## src/rtl/bp_pkg.sv

```systemverilog
// Shared types and counter arithmetic for the branch history table controller.
// Counter encoding: 00 strong NT, 01 weak NT, 10 weak T, 11 strong T.
package bp_pkg;

    typedef logic [1:0] ctr_t;

    localparam ctr_t CTR_SNT = 2'b00;
    localparam ctr_t CTR_WNT = 2'b01;
    localparam ctr_t CTR_WT  = 2'b10;
    localparam ctr_t CTR_ST  = 2'b11;

    typedef enum logic {
        INIT = 1'b0,
        RUN  = 1'b1
    } state_t;

    // Saturating step toward the resolved direction; never wraps.
    function automatic ctr_t sat_next(input ctr_t ctr, input logic taken);
        ctr_t result;
        result = ctr;
        if (taken) begin
            if (ctr != CTR_ST) begin
                result = ctr + 2'b01;
            end
        end else begin
            if (ctr != CTR_SNT) begin
                result = ctr - 2'b01;
            end
        end
        return result;
    endfunction

endpackage

```

## src/rtl/bht_controller.sv

```systemverilog
// Branch history table of 2-bit saturating counters: post-reset init sweep,
// one lookup and one training update per cycle. Define BHT_GSHARE_EN for gshare indexing.
//
// state | meaning
// ------+-----------------------------------------------------------
// INIT  | sweep writes INIT_CTR to every entry; requests ignored
// RUN   | lookups and updates accepted; left only by reset
module bht_controller
    import bp_pkg::*;
#(
    parameter int   PC_W     = 32,
    parameter int   IDX_W    = 6,
    parameter ctr_t INIT_CTR = CTR_WNT
) (
    input  logic            clk,
    input  logic            reset,
    output logic            ready,
    input  logic            lookup_valid,
    input  logic [PC_W-1:0] lookup_pc,
    output logic            pred_valid,
    output logic            pred_taken,
    output logic [1:0]      pred_ctr,
    input  logic            upd_valid,
    input  logic [PC_W-1:0] upd_pc,
    input  logic            upd_taken
);

    localparam int ENTRIES = 2 ** IDX_W;
    localparam logic [IDX_W-1:0] LAST_IDX = IDX_W'(ENTRIES - 1);

    state_t           state;
    state_t           state_next;
    logic [IDX_W-1:0] ptr;

    ctr_t             tbl [ENTRIES];

    logic [IDX_W-1:0] lk_idx;
    logic [IDX_W-1:0] up_idx;
    logic             lk_acc;
    logic             up_acc;
    ctr_t             up_new;
    ctr_t             lk_ctr;

    // Only the word-index slice of each PC participates in indexing.
    logic unused_pc_bits;
    assign unused_pc_bits = ^{lookup_pc[PC_W-1:IDX_W+2], lookup_pc[1:0],
                              upd_pc[PC_W-1:IDX_W+2], upd_pc[1:0]};

    assign ready  = (state == RUN);
    assign lk_acc = lookup_valid && ready;
    assign up_acc = upd_valid && ready;

`ifdef BHT_GSHARE_EN
    logic [IDX_W-1:0] ghr;

    always_ff @(posedge clk or posedge reset) begin
        if (reset) begin
            ghr <= '0;
        end else if (state == INIT) begin
            ghr <= '0;
        end else if (up_acc) begin
            ghr <= {ghr[IDX_W-2:0], upd_taken};
        end
    end

    // Both paths hash with the pre-shift history.
    assign lk_idx = lookup_pc[IDX_W+1:2] ^ ghr;
    assign up_idx = upd_pc[IDX_W+1:2] ^ ghr;
`else
    assign lk_idx = lookup_pc[IDX_W+1:2];
    assign up_idx = upd_pc[IDX_W+1:2];
`endif

    always_ff @(posedge clk or posedge reset) begin
        if (reset) begin
            state <= INIT;
            ptr   <= '0;
        end else begin
            state <= state_next;
            if (state == INIT) begin
                ptr <= ptr + 1'b1;
            end
        end
    end

    always_comb begin
        state_next = state;
        case (state)
            INIT: begin
                if (ptr == LAST_IDX) begin
                    state_next = RUN;
                end
            end
            RUN: begin
                state_next = RUN;
            end
            default: begin
                state_next = INIT;
            end
        endcase
    end

    // Table contents are undefined until the sweep completes, so no reset here.
    always_ff @(posedge clk) begin
        if (state == INIT) begin
            tbl[ptr] <= INIT_CTR;
        end else if (up_acc) begin
            tbl[up_idx] <= up_new;
        end
    end

    assign up_new = sat_next(tbl[up_idx], upd_taken);

    // Write-first bypass when lookup and update hit the same entry.
    always_comb begin
        lk_ctr = tbl[lk_idx];
        if (up_acc && (up_idx == lk_idx)) begin
            lk_ctr = up_new;
        end
    end

    always_ff @(posedge clk or posedge reset) begin
        if (reset) begin
            pred_valid <= 1'b0;
            pred_taken <= 1'b0;
            pred_ctr   <= CTR_SNT;
        end else begin
            pred_valid <= lk_acc;
            if (lk_acc) begin
                pred_ctr   <= lk_ctr;
                pred_taken <= lk_ctr[1];
            end
        end
    end

endmodule
```

## config.mk

```make
export PLATFORM = ihp-sg13g2
export DESIGN_NAME = bht_controller
export DESIGN_NICKNAME = d
export VERILOG_FILES = /design/src/rtl/bp_pkg.sv /design/src/rtl/bht_controller.sv
export SDC_FILE = /design/constraint.sdc
export NUM_CORES = 1
export LEC_CHECK = 0
export ABC_CLOCK_PERIOD_IN_PS = 1800
export BUFFER_PORTS_ARGS = -buffer_cell sg13g2_buf_2
export CORE_ASPECT_RATIO = 0.7
export CORE_MARGIN = 20
export CORE_UTILIZATION = 33
export CTS_BUF_LIST = sg13g2_buf_16
export DETAILED_ROUTE_END_ITERATION = 6
export PLACE_DENSITY = 0.48
export SETUP_SLACK_MARGIN = 0.05
export SYNTH_ARGS = -nofsm -noshare
export SYNTH_HDL_FRONTEND = slang
export SYNTH_SLANG_ARGS = --single-unit
export TNS_END_PERCENT = 50
```

## constraint.sdc

```tcl
create_clock -name clk -period 1.8 [get_ports clk]
set_input_delay 0.09 -clock clk [delete_from_list [all_inputs] [get_ports clk]]
set_output_delay 0.09 -clock clk [all_outputs]
set_load 0.05 [all_outputs]
```

==> results of run 1 <==
-- state kept, by name, summed over array words and instances, names as in the netlist --
register,count
ptr,6
pred_valid,1
pred_taken,1
ready,1
pred_ctr,1
tbl,128
-- repair_timing --
item | 4_1_cts | 5_1_grt
hold buffers | 0 | 0
resized for setup | 1 | 78
pin swaps | 3 | 62
endpoints found under the setup margin | 115 | 130
setup buffers | 4 | 31
-- through the flow --
step	TNS (ps)	worst slack (ps)	cell area (um^2)
finish	0	27.6	22200
detailed placement	-17940	-195	18900
CTS	0	29.2	21200
floorplan	0	268	18400
global placement	-18100	-203	18900
global route	-2830	-132	22200
-- worst max-delay path: stages, from the launching register on --
cell      delay, ps
dfrbpq_2        190
buf_1            70
buf_1            60
buf_1            70
buf_1            70
buf_1            70
buf_1            60
buf_1            60
buf_1            60
buf_1            60
buf_1            70
buf_1            70
buf_1            60
buf_1            60
buf_1            70
buf_1            60
buf_1            60
buf_1            60
buf_1            70
buf_1            80
inv_1            30
a221oi_1        140
-- routing by layer --
| metal | up-vias | GRT usage (%) |
|---|---|---|
| Metal1 | 4148 | - |
| Metal2 | 3753 | 15.7 |
| Metal3 | 110 | 15.4 |
| Metal4 | 0 | 0.0813 |
| Metal5 | - | 0 |
-- layout make-up --
class,count,area share (%)
Clock buffer,49,10.0
Clock inverter,10,0.245
Inverter,65,1.59
Multi-Input combinational cell,675,38.6
Sequential cell,138,30.4
Tie cell,128,4.18
Timing Repair Buffer,237,14.9
-- power by group through the flow --
stage          combinational [mW]  sequential [mW]  clock [mW]
6_report                    0.916             3.96        5.38
5_1_grt                     0.958             3.96        5.57
4_1_cts                     0.715             3.96        5.42
3_5_place_dp                0.704             3.99           0
3_3_place_gp                0.704             3.99           0
2_1_floorplan               0.557             3.99           0
-- synthesized netlist by cell type, drive strengths merged, types with 7 or more instances --
master and n:
a221oi 66, buf 86, dfrbpq 138, nand2 84
inv 65, nand4 7, xnor2 8, nor2 141
mux4 75, nand2b 63, and2 26, nand3 9
a21oi 70, o21ai 77, nor2b 21
-- how the worst max path moves through the flow --
| stage | start | end | slack (ps) |
|---|---|---|---|
| 5_1_grt | tbl[35][1] | tbl[35][1] | -130 |
| 3_3_place_gp | upd_pc[4] | tbl[0][1] | -200 |
| 3_5_place_dp | upd_pc[4] | tbl[0][1] | -200 |
| 4_1_cts | tbl[41][1] | tbl[13][0] | 30 |
| 6_report | tbl[35][1] | tbl[35][1] | 30 |
| 2_1_floorplan | ready | tbl[37][1] | 270 |
-- logic make-up (layout without fill, tap and decap cells) --
| family | count (synthesis) | after routing | synth area share [%] |
|---|---|---|---|
| compound gates | 220 | 220 | 13.7 |
| buf+inv | 151 | 361 | 12.3 |
| other cells | 1 | 128 | 0.0416 |
| simple gates | 363 | 363 | 17.3 |
| xor+xnor | 12 | 12 | 0.998 |
| flops | 138 | 138 | 38.7 |
| mux | 80 | 80 | 16.9 |
-- cells in the final DEF, fill, tap and decap left out, types with 5 or more instances in the layout --
master	instances
a21oi_1	68
a221oi_1	66
and2_1	26
buf_1	118
buf_16	71
buf_2	50
buf_4	11
buf_8	36
dfrbpq_1	134
inv_1	75
mux2_1	5
mux4_1	75
nand2_1	67
nand2_2	17
nand2b_1	63
nand3_1	9
nand4_1	7
nor2_1	120
nor2_2	21
nor2b_1	16
nor2b_2	5
o21ai_1	77
tiehi	128
xnor2_1	8
==> impl_metrics.csv, run 1 <==
group,metric,value,unit
worst_setup_path,reg2regPathDepth,21,
die,ioPinCount,74,
detailed_routing,drt-wirelength-per-cell,33.8,um
timing,fanout_violations,1,
yosys,synth-warning-count,1,
clocking,numCtsBuffers,49,
die,initial_core_util,33.6,%
detailed_routing,top_layer,"Metal4",
detailed_routing,final_antenna_net_count,0,
yosys,syn_inst,965,
place,placed_cells,1209,
die,die_w,315,um
clocking,h-tree-depth,5,
worst_setup_path,reg2reg_to,"tbl[35][1]",
global_routing,grt_pass1_wl,63300,um
yosys,synth-main-ff-cell,"dfrbpq_1",
layout,drive_above_1_share,16.7,%
power_and_ir_drop,p_sw_share,17.6,%
clocking,cts-root-buf,"buf_16",
worst_setup_path,cp-end-kind,"register",
outcome,status,"finished, violations left",
detailed_routing,wl_metal4,688,um
die,die_y,232,um
die,dieArea,73200,um^2
layout,final_cells,1302,
timing,slew_violations,0,
detailed_routing,postRouteWirelength,44100,um
timing,min_period,1770,ps
detailed_routing,metal3_length,23400,um
timing,period_share,98.5,%
power_and_ir_drop,seqPwrFrac,38.6,%
yosys,seq_area_frac_synth,38.7,%
detailed_routing,metal2Wirelength,20000,um
die,core_area,51900,um^2
detailed_routing,drc,0,
power_and_ir_drop,clock_power_share,52.4,%
place,io_buffers,21,
yosys,synth_top_cell_by_area,"dfrbpq_1",
worst_setup_path,required,1940,ps
timing,finalSetupViolCount,0,
place,gp_congestion,0.481,
clocking,cts_sinks,138,
layout,nets,1363,
clocking,worstSkewPairLatency,290,ps
timing,hold_viol,0,
worst_setup_path,start_kind,"register",
clocking,clkTransAtPathRegs,20,ps
global_routing,grt_overflow,0,
clocking,cts_tree,"done",
global_routing,antenna_found_initial,0,
global_routing,gr-usage-all-layers,7.80,%
global_routing,grt_pass1_vias,8333,
detailed_routing,viasPerCell,6.15,
yosys,ys_seq_elements,138,
layout,fin_util,42.8,%
yosys,synth.area.top_cells,"dfrbpq_1 39%, mux4_1 16%, a221oi_1 5.5%",
layout,n_antenna_cell,0,
power_and_ir_drop,power_per_cell_area,461,nW/um^2
detailed_routing,dr_total_vias,8011,
worst_setup_path,arrival,1910,ps
layout,area_delta_synth_final,27.4,%
timing,tightest_slew,282,ps
layout,num-fill-cells,3115,
timing,slew-limit-headroom,88.8,%
outcome,violations,"max-fanout violations",
detailed_routing,drt_pre_antenna_iters,4,
timing,fmax,564,MHz
timing,grt_setup_unrepaired,"true",
layout,multi_input_area,8580,um^2
yosys,netlist_area,17400,um^2
power_and_ir_drop,pwr-share-comb,8.9,%
power_and_ir_drop,p_leak,2030,nW
yosys,synth_top_area_share,38.7,%
power_and_ir_drop,max-vdd-ir-drop,10900,uV
worst_setup_path,cp_max_fo,3,
yosys,syn_area_per_cell,18.1,um^2
detailed_routing,initialDrtViolationCount,275,
power_and_ir_drop,p_sw,1.80,mW
power_and_ir_drop,finalPower,10.3,mW
die,n_tap_cell,0,
clocking,cts_buffer_depth,3,
timing,fin_skew,6.30,ps
worst_setup_path,r2r_start,"tbl[35][1]",
place,dp_hpwl,33800,um
die,row_count,50,
run,drv_cap,0,
worst_setup_path,regToRegSetupSlack,30,ps
global_routing,grt_max_degree,17,
yosys,ys_types,33,
min_path,hold_class,"in -> async",
layout,seq_area,6770,um^2
timing,fin_hold_ws,47.9,ps
worst_setup_path,worstSetupPathType,"reg -> reg",
power_and_ir_drop,p_int,8.45,mW
No activity file was read; power rests on OpenSTA's default activity.
==> run 2: changes to the inputs <==
Settings changed: ABC_CLOCK_PERIOD_IN_PS 1800 to 2210.
Clock period 1.8 ns to 2.21 ns, I/O delays scaled along.
==> impl_metrics.csv, run 2 (synthesized netlist as in run 1, its figures left out) <==
group,metric,value,unit
outcome,status,"finished, violations left",
outcome,violations,"max-fanout violations",
detailed_routing,viasPerCell,6.26,
timing,worst_slack,241,ps
die,die_w,315,um
global_routing,grt_pass1_wl,59300,um
power_and_ir_drop,p_sw_share,17.4,%
die,row_count,50,
worst_setup_path,cp_max_fo,8,
die,initial_core_util,33.6,%
global_routing,metal4_usage,0,%
timing,finalSetupViolCount,0,
timing,tightest_slew,451,ps
clocking,worstSkewPairLatency,300,ps
place,placed_cell_area,17900,um^2
place,dp_hpwl,31000,um
clocking,cts_buffer_depth,3,
worst_setup_path,cp-end-kind,"register",
global_routing,gr-usage-all-layers,7.28,%
layout,area_delta_synth_final,15.6,%
power_and_ir_drop,pwr-share-comb,6.1,%
clocking,clkTransAtPathRegs,20,ps
power_and_ir_drop,max-vdd-ir-drop,13000,uV
worst_setup_path,required,2380,ps
layout,drive_above_1_share,12.3,%
worst_setup_path,worstSetupPathType,"reg -> reg",
die,ioPinCount,74,
timing,hold_viol,0,
die,dieArea,73200,um^2
timing,min_period,1970,ps
worst_setup_path,start_kind,"register",
timing,grt_setup_unrepaired,"false",
clocking,cts_sinks,138,
detailed_routing,drc,0,
global_routing,grt_max_degree,17,
clocking,cts_tree,"done",
layout,nets,1258,
place,dp_slack,28.2,ps
power_and_ir_drop,p_int,6.69,mW
layout,largest_reg_flops,128,
detailed_routing,drt_pre_antenna_iters,4,
run,drv_cap,0,
layout,num-fill-cells,3224,
detailed_routing,postRouteWirelength,40300,um
power_and_ir_drop,power_per_cell_area,401,nW/um^2
timing,period_share,89.1,%
power_and_ir_drop,p_leak,2110,nW
min_path,hold_class,"in -> async",
worst_setup_path,regToRegSetupSlack,240,ps
power_and_ir_drop,p_sw,1.41,mW
detailed_routing,drt-wirelength-per-cell,33.7,um
layout,regMostFlops,"tbl",
place,gp_congestion,0.463,
detailed_routing,initialDrtViolationCount,335,
clocking,cts_setup_buffers,0,
clocking,cts-resized-gates,0,
detailed_routing,final_antenna_net_count,0,
worst_setup_path,arrival,2140,ps
layout,fin_util,38.9,%
detailed_routing,dr_total_vias,7496,
timing,fanout_violations,1,
place,io_buffers,21,
die,die_y,232,um
global_routing,grt_overflow,0,
layout,n_antenna_cell,0,
die,core_area,51900,um^2
clocking,numCtsBuffers,49,
timing,fin_skew,11.6,ps
power_and_ir_drop,clock_power_share,54.0,%
timing,slew-limit-headroom,82.0,%
timing,fmax,508,MHz
layout,final_area,20200,um^2
die,n_tap_cell,0,
clocking,h-tree-depth,5,
timing,slew_violations,0,
global_routing,grt_pass1_vias,7894,
power_and_ir_drop,finalPower,8.10,mW
global_routing,antenna_found_initial,0,
global_routing,gr-usage-metal3,14.6,%
layout,top_regs,"tbl: 128 flops, ptr: 6 flops",
power_and_ir_drop,seqPwrFrac,39.8,%
clocking,cts-root-buf,"buf_16",
clocking,cts_hold_buf,0,
layout,final_common_cell,"dfrbpq_1",
global_routing,globalRoutemetal2Util,14.4,%
layout,layout_common_cells,"138 x dfrbpq_1, 131 x nor2_1, 128 x tiehi",
global_routing,top_usage_layer,"Metal3",
timing,setup_tns,0,ps
==> run 2: changes by cell type in the layout (fill, tap and decap cells not counted), sizes merged <==
| cell | previous run | this run |
|---|---|---|
| buf | 286 | 181 |
==> run 2: final cells by class <==
cell class / count / area [um^2] / share of cell area [%]
clock buffer: 49 / 2220 / 11.0
clock inverter: 10 / 54.4 / 0.270
inverter: 65 / 354 / 1.75
multi-input combinational: 675 / 8530 / 42.3
sequential: 138 / 6760 / 33.5
tie: 128 / 929 / 4.61
timing repair buffer: 132 / 1320 / 6.54
==> run 2: path summary, 6_finish.rpt <==
kind,from,to,cells past startpoint
worst max-delay path,tbl[45][1],tbl[38][0],9
min in group clk,lookup_valid,pred_valid,3
worst min-delay path,reset,ptr[0],2
worst max register to register,tbl[45][1],tbl[38][0],9
max in group asynchronous,reset,ptr[2],3
worst min register to register,ptr[0],ptr[0],1
==> run 2: stage by stage <==
stage / cells / hold slack [ps]
global route: 1197 / 47.7
finish: 1197 / 64.4
floorplan: 1092 / 254
CTS: 1197 / 40.9
detailed placement: 1138 / 309
global placement: 1138 / 305
==> run 2: worst max-delay path, stage by stage (launching register included) <==
cell and delay [ps]:
dfrbpq_1 190, mux4_1 200, mux4_1 240, nand2b_1 120, a221oi_1 290, nand3_1 380
buf_8 190, buf_4 110, nand2b_1 50, o21ai_1 70
==> run 2: power by group through the flow <==
stage | combinational (mW) | sequential, mW | clock (mW)
2_1_floorplan | 0.454 | 3.25 | 0
3_3_place_gp | 0.497 | 3.25 | 0
3_5_place_dp | 0.494 | 3.25 | 0
4_1_cts | 0.496 | 3.22 | 4.41
5_1_grt | 0.532 | 3.22 | 4.55
6_report | 0.496 | 3.23 | 4.37
==> run 2: metal layers <==
layer	vias to the layer above	wire length [um]
Metal2	3470	18000
Metal5	-	0
Metal1	3941	-
Metal3	85	21700
Metal4	0	637
==> run 3: changes to the inputs <==
Settings changed: MAX_ROUTING_LAYER set to Metal4.
==> impl_metrics.csv, run 3 (synthesized netlist as in run 1, its figures left out) <==
group,metric,value,unit
worst_setup_path,cp_max_fo,8,
place,dp_hpwl,31000,um
worst_setup_path,cp-startpoint,"tbl[40][1]",
detailed_routing,viasPerCell,6.24,
clocking,worstSkewPairLatency,300,ps
worst_setup_path,regToRegSetupSlack,270,ps
die,row_count,50,
layout,final_common_cell,"dfrbpq_1",
global_routing,gr-usage-all-layers,10.0,%
timing,fin_skew,13.7,ps
detailed_routing,drc,0,
die,dieArea,73200,um^2
place,io_buffers,21,
layout,largest_reg_flops,128,
clocking,cts_buffer_depth,3,
timing,period_share,88.0,%
clocking,cts_sinks,138,
outcome,violations,"max-fanout violations",
detailed_routing,drt-wirelength-per-cell,33.6,um
worst_setup_path,start_kind,"register",
layout,nets,1258,
timing,fanout_violations,1,
clocking,cts_setup_buffers,0,
die,core_area,51900,um^2
timing,fmax,514,MHz
layout,final_area,20200,um^2
worst_setup_path,r2r_start,"tbl[40][1]",
global_routing,antenna_found_initial,0,
timing,min_period,1940,ps
power_and_ir_drop,max-vdd-ir-drop,12900,uV
clocking,h-tree-depth,5,
worst_setup_path,reg2regPathDepth,9,
clocking,cts_tree,"done",
layout,area_delta_synth_final,15.6,%
detailed_routing,postRouteWirelength,40200,um
worst_setup_path,cp-end-kind,"register",
layout,drive_above_1_share,12.3,%
die,die_w,315,um
worst_setup_path,endpoint,"tbl[38][0]",
timing,slew-limit-headroom,81.7,%
run,drv_cap,0,
detailed_routing,drt_pre_antenna_iters,4,
layout,n_antenna_cell,0,
layout,top_regs,"tbl: 128 flops, ptr: 6 flops",
detailed_routing,final_antenna_net_count,0,
clocking,cts-resized-gates,0,
global_routing,grt_pass1_wl,59200,um
die,n_tap_cell,0,
worst_setup_path,reg2reg_to,"tbl[38][0]",
power_and_ir_drop,power_per_cell_area,401,nW/um^2
clocking,cts_hold_buf,0,
detailed_routing,initialDrtViolationCount,357,
global_routing,grt_max_degree,17,
die,initial_core_util,33.6,%
timing,slew_violations,0,
clocking,clkTransAtPathRegs,20,ps
power_and_ir_drop,p_leak,2110,nW
place,gp_congestion,0.566,
min_path,hold_class,"in -> async",
clocking,cts-root-buf,"buf_16",
worst_setup_path,worstSetupPathType,"reg -> reg",
timing,hold_viol,0,
die,die_y,232,um
global_routing,grt_overflow,0,
timing,fin_hold_ws,62.2,ps
timing,grt_setup_unrepaired,"false",
place,placed_cell_area,17900,um^2
timing,finalSetupViolCount,0,
global_routing,grt_pass1_vias,7935,
detailed_routing,dr_total_vias,7466,
worst_setup_path,arrival,2110,ps
clocking,numCtsBuffers,49,
outcome,status,"finished, violations left",
layout,regMostFlops,"tbl",
die,ioPinCount,74,
timing,setup_tns,0,ps
layout,layout_common_cells,"138 x dfrbpq_1, 131 x nor2_1, 128 x tiehi",
worst_setup_path,required,2380,ps
timing,tightest_slew,460,ps
layout,num-fill-cells,3224,
-- run 3: cell counts in the layout (fill, tap and decap cells not counted) --
Identical to the previous run, type by type.
-- run 3: layout make-up --
| class | instances | area, um^2 | area share (%) |
|---|---|---|---|
| Multi-Input combinational cell | 675 | 8530 | 42.3 |
| Sequential cell | 138 | 6760 | 33.5 |
| Clock buffer | 49 | 2220 | 11.0 |
| Timing Repair Buffer | 132 | 1320 | 6.54 |
| Tie cell | 128 | 929 | 4.61 |
| Inverter | 65 | 354 | 1.75 |
| Clock inverter | 10 | 54.4 | 0.270 |
-- run 3: metrics by stage --
stage	setup slack (ps)	instances	total power [mW]	utilization, %
floorplan	676	1092	3.70	-
CTS	258	1197	8.13	38.9
global placement	33.7	1138	3.74	34.5
finish	265	1197	8.09	38.9
detailed placement	28.2	1138	3.74	34.5
global route	71.1	1197	8.30	38.9
-- run 3: worst min-delay path by stage --
stage                      end  slack [ps]  depth (start not counted)
floorplan           pred_valid         250                          2
global placement        ptr[0]         310                          1
detailed placement  tbl[18][1]         310                          2
CTS                     ptr[0]          40                          2
global route            ptr[0]          50                          2
finish                  ptr[0]          60                          2
-- run 3: worst max-delay path, stage by stage (launching register included) --
cell and delay, ps:
dfrbpq_1 200, mux4_1 200, mux4_1 230, nand2b_1 120, a221oi_1 290, nand3_1 370
buf_8 190, buf_4 110, nand2b_1 50, o21ai_1 70
-- run 3: power breakdown --
| part | switching (mW) | internal [mW] |
|---|---|---|
| Combinational | 0.256 | 0.240 |
| Clock | 1.15 | 3.22 |
| Sequential | 0 | 3.23 |
-- run 3: per-layer routing --
metal / up-vias / global-route usage [%] / routed length [um]
Metal1: 3946 / - / -
Metal2: 3430 / 14.4 / 17900
Metal3: 90 / 14.6 / 21600
Metal4: 0 / 0 / 687
Metal5: - / - / 0
